**src/rtl/cache_mem_arbiter_pkg.sv**
```systemverilog
// Shared types for cache_mem_arbiter: FSM state, owner encoding and default widths.
package arbiter_types;

    localparam int ADDR_W_DEFAULT = 32;
    localparam int LINE_W_DEFAULT = 256;

    typedef enum logic [1:0] {
        IDLE,
        I_BUSY,
        D_BUSY,
        RELEASE
    } arb_state_t;

    typedef enum logic {
        OWN_I,
        OWN_D
    } arb_owner_t;

endpackage

```
**src/rtl/cache_mem_arbiter_grant_sel.sv**
```systemverilog
// Grant policy for the I/D miss paths. Defining ARB_ROUND_ROBIN_EN alternates on ties,
// otherwise D always wins a tie so the MEM stage unblocks first.
module arb_grant_sel
    import arbiter_types::*;
(
    input  logic       i_req,
    input  logic       d_req,
    input  arb_owner_t last_owner,
    output logic       grant_valid,
    output arb_owner_t grant_owner
);

    always_comb begin
        grant_valid = i_req | d_req;
        grant_owner = OWN_D;
        if (i_req && !d_req) begin
            grant_owner = OWN_I;
        end
`ifdef ARB_ROUND_ROBIN_EN
        else if (i_req && d_req) begin
            grant_owner = (last_owner == OWN_D) ? OWN_I : OWN_D;
        end
`endif
    end

`ifndef ARB_ROUND_ROBIN_EN
    logic unused_last_owner;
    assign unused_last_owner = (last_owner == OWN_D);
`endif

endmodule

```
**src/rtl/cache_mem_arbiter.sv**
```systemverilog
// Serialises I-cache fills and D-cache fills/write-backs onto one line-wide memory port.
// ARB_ROUND_ROBIN_EN selects round-robin tie-breaking instead of fixed D priority.
module cache_mem_arbiter
    import arbiter_types::*;
#(
    parameter int ADDR_W = ADDR_W_DEFAULT,
    parameter int LINE_W = LINE_W_DEFAULT
) (
    input  logic              clk,
    input  logic              rst,
    input  logic              i_read,
    input  logic [ADDR_W-1:0] i_address,
    output logic [LINE_W-1:0] i_rdata,
    output logic              i_resp,
    input  logic              d_read,
    input  logic              d_write,
    input  logic [ADDR_W-1:0] d_address,
    input  logic [LINE_W-1:0] d_wdata,
    output logic [LINE_W-1:0] d_rdata,
    output logic              d_resp,
    output logic              pmem_read,
    output logic              pmem_write,
    output logic [ADDR_W-1:0] pmem_address,
    output logic [LINE_W-1:0] pmem_wdata,
    input  logic [LINE_W-1:0] pmem_rdata,
    input  logic              pmem_resp
);

    arb_state_t        state_q, state_d;
    logic [ADDR_W-1:0] addr_q, addr_d;
    logic [LINE_W-1:0] wdata_q, wdata_d;
    logic              write_q, write_d;
    logic              d_req;
    logic              grant_valid;
    arb_owner_t        grant_owner;
    arb_owner_t        last_owner;

    assign d_req = d_read | d_write;

    arb_grant_sel u_grant_sel (
        .i_req       (i_read),
        .d_req       (d_req),
        .last_owner  (last_owner),
        .grant_valid (grant_valid),
        .grant_owner (grant_owner)
    );

`ifdef ARB_ROUND_ROBIN_EN
    arb_owner_t last_owner_q;

    // Reset value OWN_I makes D the preferred side on the first tie.
    always_ff @(posedge clk or negedge rst) begin
        if (!rst) begin
            last_owner_q <= OWN_I;
        end else if (state_q == IDLE && grant_valid) begin
            last_owner_q <= grant_owner;
        end
    end
    assign last_owner = last_owner_q;
`else
    assign last_owner = OWN_I;
`endif

    // NOTE: sequential state uses non-blocking assignments so every register samples pre-edge values.
    always_ff @(posedge clk or negedge rst) begin
        if (!rst) begin
            state_q <= IDLE;
            addr_q  <= '0;
            wdata_q <= '0;
            write_q <= 1'b0;
        end else begin
            state_q <= state_d;
            addr_q  <= addr_d;
            wdata_q <= wdata_d;
            write_q <= write_d;
        end
    end

    // NOTE: every output of this block gets a default first, so no latch can be inferred.
    always_comb begin
        state_d = state_q;
        addr_d  = addr_q;
        wdata_d = wdata_q;
        write_d = write_q;
        unique case (state_q)
            IDLE: begin
                if (grant_valid && grant_owner == OWN_D) begin
                    state_d = D_BUSY;
                    addr_d  = d_address;
                    wdata_d = d_wdata;
                    write_d = d_write;
                end else if (grant_valid) begin
                    state_d = I_BUSY;
                    addr_d  = i_address;
                    wdata_d = '0;
                    write_d = 1'b0;
                end
            end
            I_BUSY, D_BUSY: begin
                if (pmem_resp) begin
                    state_d = RELEASE;
                end
            end
            RELEASE: state_d = IDLE;
            default: state_d = IDLE;
        endcase
    end

    always_comb begin
        pmem_read    = (state_q == I_BUSY) || (state_q == D_BUSY && !write_q);
        pmem_write   = (state_q == D_BUSY) && write_q;
        pmem_address = addr_q;
        pmem_wdata   = wdata_q;
        i_resp       = (state_q == I_BUSY) && pmem_resp;
        d_resp       = (state_q == D_BUSY) && pmem_resp;
        i_rdata      = (state_q == I_BUSY) ? pmem_rdata : '0;
        d_rdata      = (state_q == D_BUSY) ? pmem_rdata : '0;
    end

`ifndef SYNTHESIS
    // A read+write collision is served as a write-back; flag the misbehaving D-cache.
    assert property (@(posedge clk) disable iff (!rst) !(d_read && d_write))
        else $error("cache_mem_arbiter: d_read and d_write asserted together");
`endif

endmodule
```
**config.mk**
```make
export PLATFORM = ihp-sg13g2
export DESIGN_NAME = cache_mem_arbiter
export DESIGN_NICKNAME = d
export VERILOG_FILES = /design/src/rtl/cache_mem_arbiter_pkg.sv /design/src/rtl/cache_mem_arbiter_grant_sel.sv /design/src/rtl/cache_mem_arbiter.sv
export SDC_FILE = /design/constraint.sdc
export NUM_CORES = 1
export LEC_CHECK = 0
export BUFFER_PORTS_ARGS = -buffer_cell sg13g2_buf_2
export CAP_MARGIN = 20
export CORE_AREA = 17 17 455 458
export DETAILED_ROUTE_END_ITERATION = 10
export DIE_AREA = 0 0 472 475
export PLACE_DENSITY = 0.46
export SYNTH_ARGS = -nofsm -noshare
export SYNTH_HDL_FRONTEND = slang
export SYNTH_SLANG_ARGS = --single-unit
```
**constraint.sdc**
```tcl
create_clock -name clk -period 2.6 [get_ports clk]
set_input_delay 0.13 -clock clk [delete_from_list [all_inputs] [get_ports clk]]
set_output_delay 0.13 -clock clk [all_outputs]
set_load 0.03 [all_outputs]
```
Yosys cells after proc, flatten, opt, wreduce, memory -nomap -nowiden
Cells that the tools add are included.
{"block": "op_classes", "eq_ne": 5, "mux": 13, "n_bitwise": 2, "reduce_logical": 14}
{"operator": "256-bit two-way mux", "n": 4}
{"operator": "32-bit two-way mux", "n": 2}
{"operator": "1-bit logical AND", "n": 6}
{"operator": "2-bit two-way mux", "n": 3}
{"operator": "2-bit case mux with 3 select lines", "n": 1}
{"operator": "2-bit equality test, second input constant", "n": 2}
{"operator": "2-bit AND reduction", "n": 2}
{"operator": "1-bit two-way mux", "n": 3}
{"operator": "3-bit != test, second input constant", "n": 1}
{"operator": "2-bit by 1-bit equality test with 1-bit output, second input constant", "n": 1}
{"operator": "1-bit zero test", "n": 2}
{"operator": "2-bit zero test", "n": 1}
{"operator": "2-bit != test, second input constant", "n": 1}
{"operator": "1-bit OR", "n": 2}
{"operator": "2-bit nonzero test", "n": 1}
{"operator": "2-bit OR reduction", "n": 1}
{"operator": "1-bit logical OR", "n": 1}
{"block": "totals", "register_bits": 291, "in_bits": 582, "output_inout_bits": 804, "elab_cells": 38}

Logic depth before layout (Yosys ltp)
Gate-level depths: netlist of run 1.
{"block": "depth", "word_depth": 7, "ltp_mapped": 7}

By module
From an unflattened synthesis of run 1, not the netlist that was laid out.
{"block": "hier_totals", "cells_unflattened": 1880, "hier_area_um2": 28813.5}
{"mod": "cache_mem_arbiter", "n_inst": 1, "cells_each": 1878, "area_per_inst_um2": 28795.4, "seq_area_each_um2": 14255.7}
{"mod": "arb_grant_sel", "n_inst": 1, "cells_each": 2, "area_per_inst_um2": 18.1, "seq_area_each_um2": 0.0}

Worst setup path after synthesis of run 1
Ideal clock, no wire load.
{"block": "synth_path", "path_kind": "reg-to-output", "start": "register state_q[1]", "end": "output port d_rdata[245]", "arrival_ns": 0.796, "setup_slack_ns": 1.674, "path_stages_with_launch": 6, "path_buffers": 3, "cell_sequence": "dfrbpq_1 -> nor2b_1 -> buf_2 -> buf_4 -> buf_2 -> and2_1"}
{"block": "synth_between", "elab_chain_cells": 2}
{"element": "from (decl)", "line_no": "cache_mem_arbiter.sv:29", "text": "arb_state_t state_q, state_d;"}
{"element": "from (signal assigned)", "line_no": "cache_mem_arbiter.sv:72", "text": "state_q <= state_d;"}
{"element": "2-bit equality test", "line_no": "cache_mem_arbiter.sv:117", "text": "d_rdata = (state_q == D_BUSY) ? pmem_rdata : '0;"}
{"element": "256-bit two-way mux", "line_no": "cache_mem_arbiter.sv:117"}
{"element": "to (decl)", "line_no": "cache_mem_arbiter.sv:19", "text": "output logic [LINE_W-1:0] d_rdata,"}
Every way passes these cells.

Final worst setup path of run 1
{"block": "layout_path", "start": "register state_q[0]", "end": "output port i_rdata[38]"}
{"block": "layout_between", "elab_chain_cells": 2}
{"element": "2-bit by 1-bit equality test with 1-bit output", "line_no": "cache_mem_arbiter.sv:116", "text": "i_rdata = (state_q == I_BUSY) ? pmem_rdata : '0;"}
{"element": "256-bit two-way mux", "line_no": "cache_mem_arbiter.sv:116"}
{"element": "to (decl)", "line_no": "cache_mem_arbiter.sv:13", "text": "output logic [LINE_W-1:0] i_rdata,"}
Every way passes these cells.

==> impl_metrics.toml, run 1 <==
[setup_path]
critical_path.max_fanout = 8
cp_slowest_cell = "buf_1"
path_buf_inv = 4
crit_type = "reg2out"
startpoint_type = "flop"
path_common_cell = "buf_1"
crit_family = "buffers and inverters"
arrival_ps = 1830
required_ps = 2470
endpoint_kind = "primary output"
slowest_delay_ps = 330
cp_cell_sequence = "nor2b_1 > buf_8 > buf_1 > buf_1 > and2_1 > buf_2"

[cells_and_area]
seq_area_um2 = 14260
multi_input_area_um2 = 10610
area_growth_pct = 66.16
drive_gt1_frac = 0.4063
n_fill_cell = 13560
nets = 4163

[yosys]
syn_inst = 1805
synth.avg_cell_area_um2 = 15.56
syn_nets = 2387
ys_types = 21
ys_ff_latch = 291
yosysWarnings = 1
synth_top_area_frac = 0.5075
synthTopCellsByArea = "dfrbpq_1, and2_1, o21ai_1"
netlist.top_cell.by_area = "dfrbpq_1"
synth_commonest_cells = "and2_1, dfrbpq_1, inv_1, o21ai_1, nand3_1"
yosysSeqAreaShare = 0.5075
synthesis.area_um2 = 28090
synth_ff_type = "dfrbpq_1"
yosysMostFrequentCell = "and2_1"

[clocking]
insertion_delay_ps = 280
htree_num_levels = 3
cts.path.max_buffers = 3
cts_buffers = 46
path_clk_slew_ps = 30
cts_resized = 0
cts.sink_count = 291
root_buffer = "buf_16"
cts_tree = "done"

[floorplan]
pin_count = 1386
row_count = 116
dieArea_um2 = 224200
core-area_um2 = 191700
start_util = 0.1465
die_x_um = 472
dieHeight_um = 475
tapCellCount = 0

[hold_path]
min_path_type = "in2reg"

[placed_design]
place_congestion = 0.7091
dp_hpwl_um = 170400
place_ws_ps = 814.0
io_buffers = 1385

[timing]
drv_fanout = 0
slew_violations = 0
setup_slack_ps = 643.5
tightest_slew_ps = 328.0
skew_ps = 8.136
hold_viol_final = 0
period_needed_ps = 1957
rsz0062_at_grt = "false"
fmax_ghz = 0.5111
setup_tns_ps = 0
setup_viol = 0
period_share = 0.7525
whs_ps = 33.63
slew_headroom = 0.8692

[global_routing]
grt_use_metal3 = 0.1685
use_metal2 = 0.2398
grt_pass1_vias = 20830
antenna_found_initial = 35
grt_max_degree = 9
grtUsagemetal4 = 0.01502
grt_use_total = 0.1040
grt_busiest_layer = "Metal2"
grt_first_pass_wirelength_um = 236200
grt.overflow.total = 0

[detailed_routing]
metal2_length_um = 94180
drc = 0
postRouteAntennaNets = 0
routedWlPerCell_um = 52.67
wl_metal3_um = 84110
wl_metal4_um = 10020
first_pass_iters = 5
drtIter0Drc = 1326
wl_um = 189100
drt-vias-per-instance = 5.574
vias = 20010

[power]
powerDensity_nw_per_um2 = 579.1
vdd_drop_max_mv = 7.744
power_leakage_nw = 9363

[job]
maxCapViolCount = 0

[status]
status = "completed"
-- registers in the layout, summed over array words and instances (netlist names) --
name          cells
pmem_address     32
pmem_wdata      256
state_q           2
write_q           1
-- worst min-delay path, cell delays in order --
cell and delay (ps):
buf_2 60, nand3_1 40, o21ai_1 40
-- repair_timing --
| action | CTS | global route |
|---|---|---|
| hold buffers | 202 | 5 |
| hold endpoints to repair | 202 | 5 |
| setup buffers | 0 | 0 |
-- cells by family (layout without fill, tap and decap cells) --
family          after synthesis  in the layout  share of synthesized area
flops                       291            291                     0.5075
other cells                   0              6                          0
simple gates                780            780                     0.2519
buf+inv                     409           2188                     0.1147
compound gates              261            261                    0.08449
mux                          64             64                    0.04134
-- power by group --
| group | internal (W) | total [W] | switching, W |
|---|---|---|---|
| clock network | 0.00275 | 0.00426 | 0.00151 |
| logic | 0.00432 | 0.0131 | 0.00874 |
| registers | 0.00899 | 0.00970 | 0.000713 |
| total | 0.0161 | 0.0270 | 0.0110 |
-- stage by stage --
stage	instances	area (um^2)	total power [W]	util
2_1_floorplan	1805	28090	0.01698	-
3_3_place_gp	3326	41020	0.02273	0.2139
3_5_place_dp	3326	41020	0.02268	0.2139
4_1_cts	3579	46560	0.02721	0.2428
5_1_grt	3589	46670	0.02835	0.2434
6_report	3590	46670	0.02703	0.2434
-- cells in the final DEF, fill, tap and decap left out, drive strengths merged, types with 2 or more instances in the layout --
cell type    Yosys  layout
buf            151    1721
and2           514     514
dfrbpq         291     291
inv            258     260
o21ai          258     258
nand3          256     256
dlygate4sd3      0     207
mux2            64      64
antennanp        0       6
nor2b            3       3
nand2            2       2
nor2             2       2
-- metal layers --
layer | vias to the layer above | share of wire
Metal5 | - | 0.0041
Metal4 | 54 | 0.053
Metal2 | 9807 | 0.50
Metal3 | 660 | 0.44
Metal1 | 9488 | -
-- worst paths after layout --
kind | startpoint | endpoint | slack (ps) | cells past startpoint
max | state_q[0] | i_rdata[38] | 640 | 6
min | d_wdata[206] | pmem_wdata[206] | 30 | 3
max reg2reg | state_q[1] | pmem_wdata[103] | 790 | 8
min reg2reg | pmem_wdata[170] | pmem_wdata[170] | 290 | 2
max in group asynchronous | rst | pmem_wdata[144] | 1600 | 4
min in group asynchronous | rst | pmem_wdata[118] | 210 | 1
-- cell type report --
type / count / area share
multi-input cells: 1105 / 0.2273
inverters: 258 / 0.03009
diodes: 6 / 0.0006997
clock inverters: 2 / 0.0003499
repair buffers: 1879 / 0.3885
clock buffers: 49 / 0.04762
flip-flops and latches: 291 / 0.3054
(Power assumes the default switching activity.)
==> inputs of run 2 (changes only) <==
--- a/config.mk
+++ b/config.mk
@@ -5,12 +5,13 @@
 export SDC_FILE = /design/constraint.sdc
 export NUM_CORES = 1
 export LEC_CHECK = 0
+export ABC_AREA = 1
 export BUFFER_PORTS_ARGS = -buffer_cell sg13g2_buf_2
 export CAP_MARGIN = 20
-export CORE_AREA = 17 17 455 458
+export CORE_AREA = 17 17 462 465
 export DETAILED_ROUTE_END_ITERATION = 10
-export DIE_AREA = 0 0 472 475
-export PLACE_DENSITY = 0.46
+export DIE_AREA = 0 0 479 482
+export PLACE_DENSITY = 0.47
 export SYNTH_ARGS = -nofsm -noshare
 export SYNTH_HDL_FRONTEND = slang
 export SYNTH_SLANG_ARGS = --single-unit
==> constraint.sdc (replaced) <==
create_clock -name clk -period 1.7 [get_ports clk]
set_input_delay 0.085 -clock clk [delete_from_list [all_inputs] [get_ports clk]]
set_output_delay 0.085 -clock clk [all_outputs]
set_load 0.03 [all_outputs]
==> run 2 against run 1 <==
Net effect: synthesized area up 3.6%; via count rose by 9.7%; utilization up 0.22 points; critical path depth grew 3; global-route usage down 0.40 points; flip-flop and latch count stayed put; hold slack got worse by 8.3 ps; critical path type unchanged; largest power group unchanged; highest routed layer unchanged.
==> impl_metrics.toml, run 2 <==
[status]
status = "completed"

[hold_path]
min_delay_path_depth = 3
hold_end = "pmem_wdata[231]"
min_from = "d_wdata[231]"
min_path_type = "in2reg"

[timing]
period_share = 0.9297
slew_violations = 0
rsz0062_at_grt = "false"
setup_tns_ps = 0
period_needed_ps = 1580
setup_slack_ps = 119.5
skew_ps = 21.02
tightest_slew_ps = 302.9
hold_viol_final = 0
setup_viol = 0
slew_headroom = 0.8792
fmax_ghz = 0.6327
drv_fanout = 0

[detailed_routing]
drt-vias-per-instance = 5.473
drc = 0
first_pass_iters = 5
drtIter0Drc = 1804
postRouteAntennaNets = 0
vias = 21960
routedWlPerCell_um = 46.97
wl_um = 188400

[cells_and_area]
drive_gt1_frac = 0.3819
area_growth_pct = 67.38
final_cell_mix = "buf_2, nor2_1, inv_1"
largest_register_ffs = 256
nets = 4592
antenna_cells = 0
fin_area_um2 = 48690
layout_commonest_cell = "buf_2"

[setup_path]
crit_type = "reg2out"
reg2reg_from = "state_q[1]"
startpoint_type = "flop"
reg2reg_setup_slack_ps = 280
endpoint_kind = "primary output"
slowest_delay_ps = 220
cp_slowest_cell = "dfrbpq_2"
critical_path.max_fanout = 8
reg2reg_to = "pmem_wdata[120]"
cp_cell_sequence = "inv_1 > nor2_2 > inv_4 > buf_4 > buf_4 > buf_1 > buf_2 > nor2_1 > buf_2"
arrival_ps = 1500
crit_family = "buffers and inverters"
worst-r2r-cell-count = 7
required_ps = 1620
path_buf_inv = 7

[power]
cell_internal_pwr_w = 0.02451
switching_share = 0.4250
p_seq_frac = 0.350
vdd_drop_max_mv = 13.54
power.total_w = 0.04264
power_leakage_nw = 9642
p_comb_frac = 0.494
p_sw_w = 0.01812
powerDensity_nw_per_um2 = 875.8
clkPwrFrac = 0.156

[floorplan]
start_util = 0.1467
dieHeight_um = 482
tapCellCount = 0
pin_count = 1386
row_count = 118
dieArea_um2 = 230900
die_x_um = 479
core-area_um2 = 198300

[clocking]
root_buffer = "buf_16"
htree_num_levels = 3
cts.sink_count = 291
insertion_delay_ps = 300
cts_tree = "done"
cts.path.max_buffers = 3
path_clk_slew_ps = 40
cts_buffers = 46

[yosys]
netlist.top_cell.by_area = "dfrbpq_1"
synth_ff_type = "dfrbpq_1"
yosysSeqAreaShare = 0.4901
synthTopCellsByArea = "dfrbpq_1, nor2_1, inv_1"
yosysMostFrequentCell = "nor2_1"
yosysWarnings = 1
syn_nets = 2731
synth_top_area_frac = 0.4901
ys_types = 19
ys_ff_latch = 291
synthesis.area_um2 = 29090
synth.avg_cell_area_um2 = 13.54
syn_inst = 2149
synth_commonest_cells = "nor2_1, inv_1, dfrbpq_1"

[placed_design]
place_ws_ps = 71.06
dpl_cell_area_um2 = 42230
dp_hpwl_um = 166800
io_buffers = 1385
place_congestion = 0.6765

[global_routing]
grt.overflow.total = 0
grt_use_total = 0.1000
grt_first_pass_wirelength_um = 237500
grt_max_degree = 9
antenna_found_initial = 9
grt_pass1_vias = 22200

[job]
maxCapViolCount = 0
-- run 2: cell types whose count changed after synthesis, sizes merged, moves of 9 or more --
cell and change:
nand2 +9, and2 -514, nor2 +548, mux2 -64, inv +264, a21oi +33, o21ai +31, nand2b +31
-- run 2: power by group through the flow --
stage               logic, W  registers [W]  clock network, W
floorplan            0.00907         0.0174                 0
global placement      0.0207         0.0149                 0
detailed placement    0.0206         0.0150                 0
CTS                   0.0211         0.0149           0.00671
global route          0.0225         0.0152           0.00700
finish                0.0211         0.0149           0.00665
-- run 2: routing by layer --
layer	up-vias	track usage	part of all wire	routed length, um
Metal2	10690	0.2472	0.53	99170
Metal4	44	0.01244	0.054	10080
Metal1	10470	-	-	-
Metal3	758	0.1509	0.42	78910
Metal5	-	0.0002340	0.0014	273
-- run 2: repair_timing --
action                                  in CTS  in global routing
pin swaps                                    0                  1
gates resized for setup                     10                 17
endpoints found under the setup margin     224                204
setup buffers                                1                  1
endpoints found under the hold margin      247                  2
hold buffers                               249                  2
-- run 2: worst min-delay path: cells and delay by family --
family                 cells  cell delay [ps]
AOI/OAI and AO/OA          1               50
buffers and inverters      1               60
and+or+nand+nor            1               60
-- run 2: kinds of logic after synthesis --
group	share of synthesized area
buffers and inverters	0.1736
AOI/OAI and AO/OA	0.1028
and+or+nand+nor	0.2325
DFF	0.4901
xor gates and xnor gates	0.0009979
-- run 2: stage by stage --
| stage | hold WS, ps | cells | utilization |
|---|---|---|---|
| floorplan | 182.0 | 2149 | - |
| detailed placement | 260.7 | 3709 | 0.2130 |
| CTS | 0.6607 | 4009 | 0.2452 |
| finish | 25.34 | 4012 | 0.2456 |
| global route | 3.162 | 4012 | 0.2456 |
| global placement | 258.7 | 3708 | 0.2130 |
-- run 2: how the worst max path moves through the flow --
| stage | cells after the start | slack, ps | from | end |
|---|---|---|---|---|
| floorplan | 10 | 750 | state_q[1] | pmem_address[0] |
| global placement | 8 | 90 | state_q[1] | d_resp |
| detailed placement | 8 | 70 | state_q[1] | d_resp |
| CTS | 9 | 3 | state_q[0] | i_rdata[100] |
| global route | 9 | 3 | state_q[0] | i_rdata[118] |
| finish | 9 | 120 | state_q[0] | i_rdata[100] |
-- run 2: area by class of cell --
| class | instances | area, um^2 |
|---|---|---|
| clock buffers | 50 | 2268 |
| inverters | 522 | 2850 |
| repair buffers | 1971 | 19520 |
| flip-flops and latches | 291 | 14260 |
| fillers | 14090 | 149600 |
| multi-input cells | 1178 | 9798 |
==> inputs of run 3 (changes only) <==
--- a/config.mk
+++ b/config.mk
@@ -11,7 +11,7 @@
 export CORE_AREA = 17 17 462 465
 export DETAILED_ROUTE_END_ITERATION = 10
 export DIE_AREA = 0 0 479 482
-export PLACE_DENSITY = 0.47
+export PLACE_DENSITY_LB_ADDON = 0.1
 export SYNTH_ARGS = -nofsm -noshare
 export SYNTH_HDL_FRONTEND = slang
 export SYNTH_SLANG_ARGS = --single-unit
==> run 3 against run 2 <==
Net effect: sequential power barely moved; clock power fell by 1%; hold slack got worse by 0.88 ps; die area did not move; utilization rose by 0.33 points; wire length fell by 5.5%; first-iteration DRC count fell by 30%; combinational power barely moved; clock skew rose by 1.0 ps; largest power group unchanged; highest routed layer unchanged.
==> impl_metrics.toml, run 3 (synthesis results as in run 2) <==
[status]
status = "completed"

[floorplan]
pin_count = 1386
dieArea_um2 = 230900
dieHeight_um = 482
core-area_um2 = 198300
start_util = 0.1467
tapCellCount = 0
die_x_um = 479
row_count = 118

[detailed_routing]
wl_um = 178100
drtIter0Drc = 1268
drt-vias-per-instance = 5.203
first_pass_iters = 4
vias = 21050
drc = 0
postRouteAntennaNets = 0
routedWlPerCell_um = 44.02

[cells_and_area]
area_growth_pct = 69.61
final_cell_mix = "buf_2, nor2_1, inv_1"
nets = 4625
largest_register_ffs = 256
layout_commonest_cell = "buf_2"
drive_gt1_frac = 0.3876
n_fill_cell = 14280
final_cell_count_no_fill = 4046

[power]
switching_share = 0.4154
p_seq_frac = 0.349
p_comb_frac = 0.495
cell_internal_pwr_w = 0.02464
clkPwrFrac = 0.156
p_sw_w = 0.01751
power_leakage_nw = 9565
vdd_drop_max_mv = 12.77
powerDensity_nw_per_um2 = 854.4

[setup_path]
endpoint_kind = "flop"
crit_type = "in2reg"
path_common_cell = "buf_2"
critical_path.max_fanout = 8
path_buf_inv = 7
slowest_delay_ps = 400
required_ps = 1860
cp_cell_sequence = "dlygate4sd3_1 > buf_2 > nor2_2 > buf_2 > buf_8 > buf_2 > buf_2 > nand2b_1 > o21ai_1 > dlygate4sd3_1 > a21oi_2"
crit_family = "buffers and inverters"
arrival_ps = 1730
cp_slowest_cell = "dlygate4sd3_1"
startpoint_type = "input port"

[timing]
fmax_ghz = 0.6355
slew_violations = 0
skew_ps = 22.02
setup_tns_ps = 0
period_share = 0.9256
drv_fanout = 0
rsz0062_at_grt = "true"
hold_viol_final = 0
slew_headroom = 0.8808
period_needed_ps = 1574
setup_viol = 0
tightest_slew_ps = 298.8

[global_routing]
grt_max_degree = 9
grt_use_total = 0.09505
grt_first_pass_wirelength_um = 227300
antenna_found_initial = 2
grt_pass1_vias = 21880
grt.overflow.total = 0

[clocking]
cts.path.max_buffers = 3
cts_buffers = 46
cts.sink_count = 291
insertion_delay_ps = 300
path_clk_slew_ps = 20
htree_num_levels = 3
root_buffer = "buf_16"
cts_tree = "done"

[placed_design]
dp_hpwl_um = 158500
place_congestion = 0.6944
place_inst = 3712
io_buffers = 1385

[job]
maxCapViolCount = 0

[hold_path]
min_path_type = "in2reg"
==> run 3: cell types whose count changed in the layout (fill, tap and decap cells not counted), sizes merged <==
cell,previous run,this run
buf,1770,1774
dlygate4sd3,251,280
antennanp,0,1
==> run 3: power by group through the flow <==
stage               sequential, W  combinational (W)  clock (W)
floorplan                  0.0174            0.00907          0
global placement           0.0148             0.0206          0
detailed placement         0.0148             0.0203          0
CTS                        0.0148             0.0208    0.00669
global route               0.0150             0.0224    0.00697
finish                     0.0147             0.0209    0.00658
==> run 3: worst paths after layout <==
path	startpoint	end	slack (ps)	cells past startpoint
setup / recovery	d_write	pmem_address[30]	130	11
hold / removal	d_wdata[0]	pmem_wdata[0]	20	3
setup reg to reg	state_q[1]	pmem_wdata[56]	380	7
hold reg to reg	pmem_wdata[151]	pmem_wdata[151]	290	2
max in group asynchronous	rst	pmem_wdata[43]	990	4
min in group asynchronous	rst	pmem_address[21]	80	1
==> run 3: worst reg2reg max path, delay by kind of cell (launching register included) <==
| family | cells | stage delay [ps] |
|---|---|---|
| buf+inv | 4 | 660 |
| compound gates | 1 | 60 |
| flops | 1 | 210 |
| simple gates | 2 | 230 |
==> run 3: area by class of cell <==
type	instances	area, um^2	area share
clock buffer	50	2268	0.04597
multi-input combinational	1178	9841	0.1995
inverter	522	2850	0.05777
sequential	291	14260	0.2890
timing repair buffer	2004	20110	0.4077
antenna	1	5.443	0.0001103
==> run 3: layer usage <==
layer / global-route usage / wire [um]
Metal3: 0.1458 / 76160
Metal4: 0.003610 / 5209
Metal5: 0 / 88
Metal2: 0.2404 / 96650
==> run 3: stage by stage <==
stage	worst slack, ps	cell area, um^2	utilization	hold WS, ps	power, W
6_report	126.4	49340	0.2489	24.46	0.04216
5_1_grt	-46.18	49340	0.2489	0.2985	0.04433
4_1_cts	17.66	49000	0.2472	0.1486	0.04226
3_5_place_dp	274.2	42160	0.2127	261.7	0.03513
3_3_place_gp	274.9	42160	0.2127	260.7	0.03542
2_1_floorplan	753.0	29090	-	182.0	0.02651
==> run 3: repair_timing <==
item,4_1_cts,5_1_grt
setup endpoints to repair,43,399
setup buffers,0,3
pin swaps,0,1
endpoints found under the hold margin,271,1
hold buffers,279,1
resized for setup,4,87
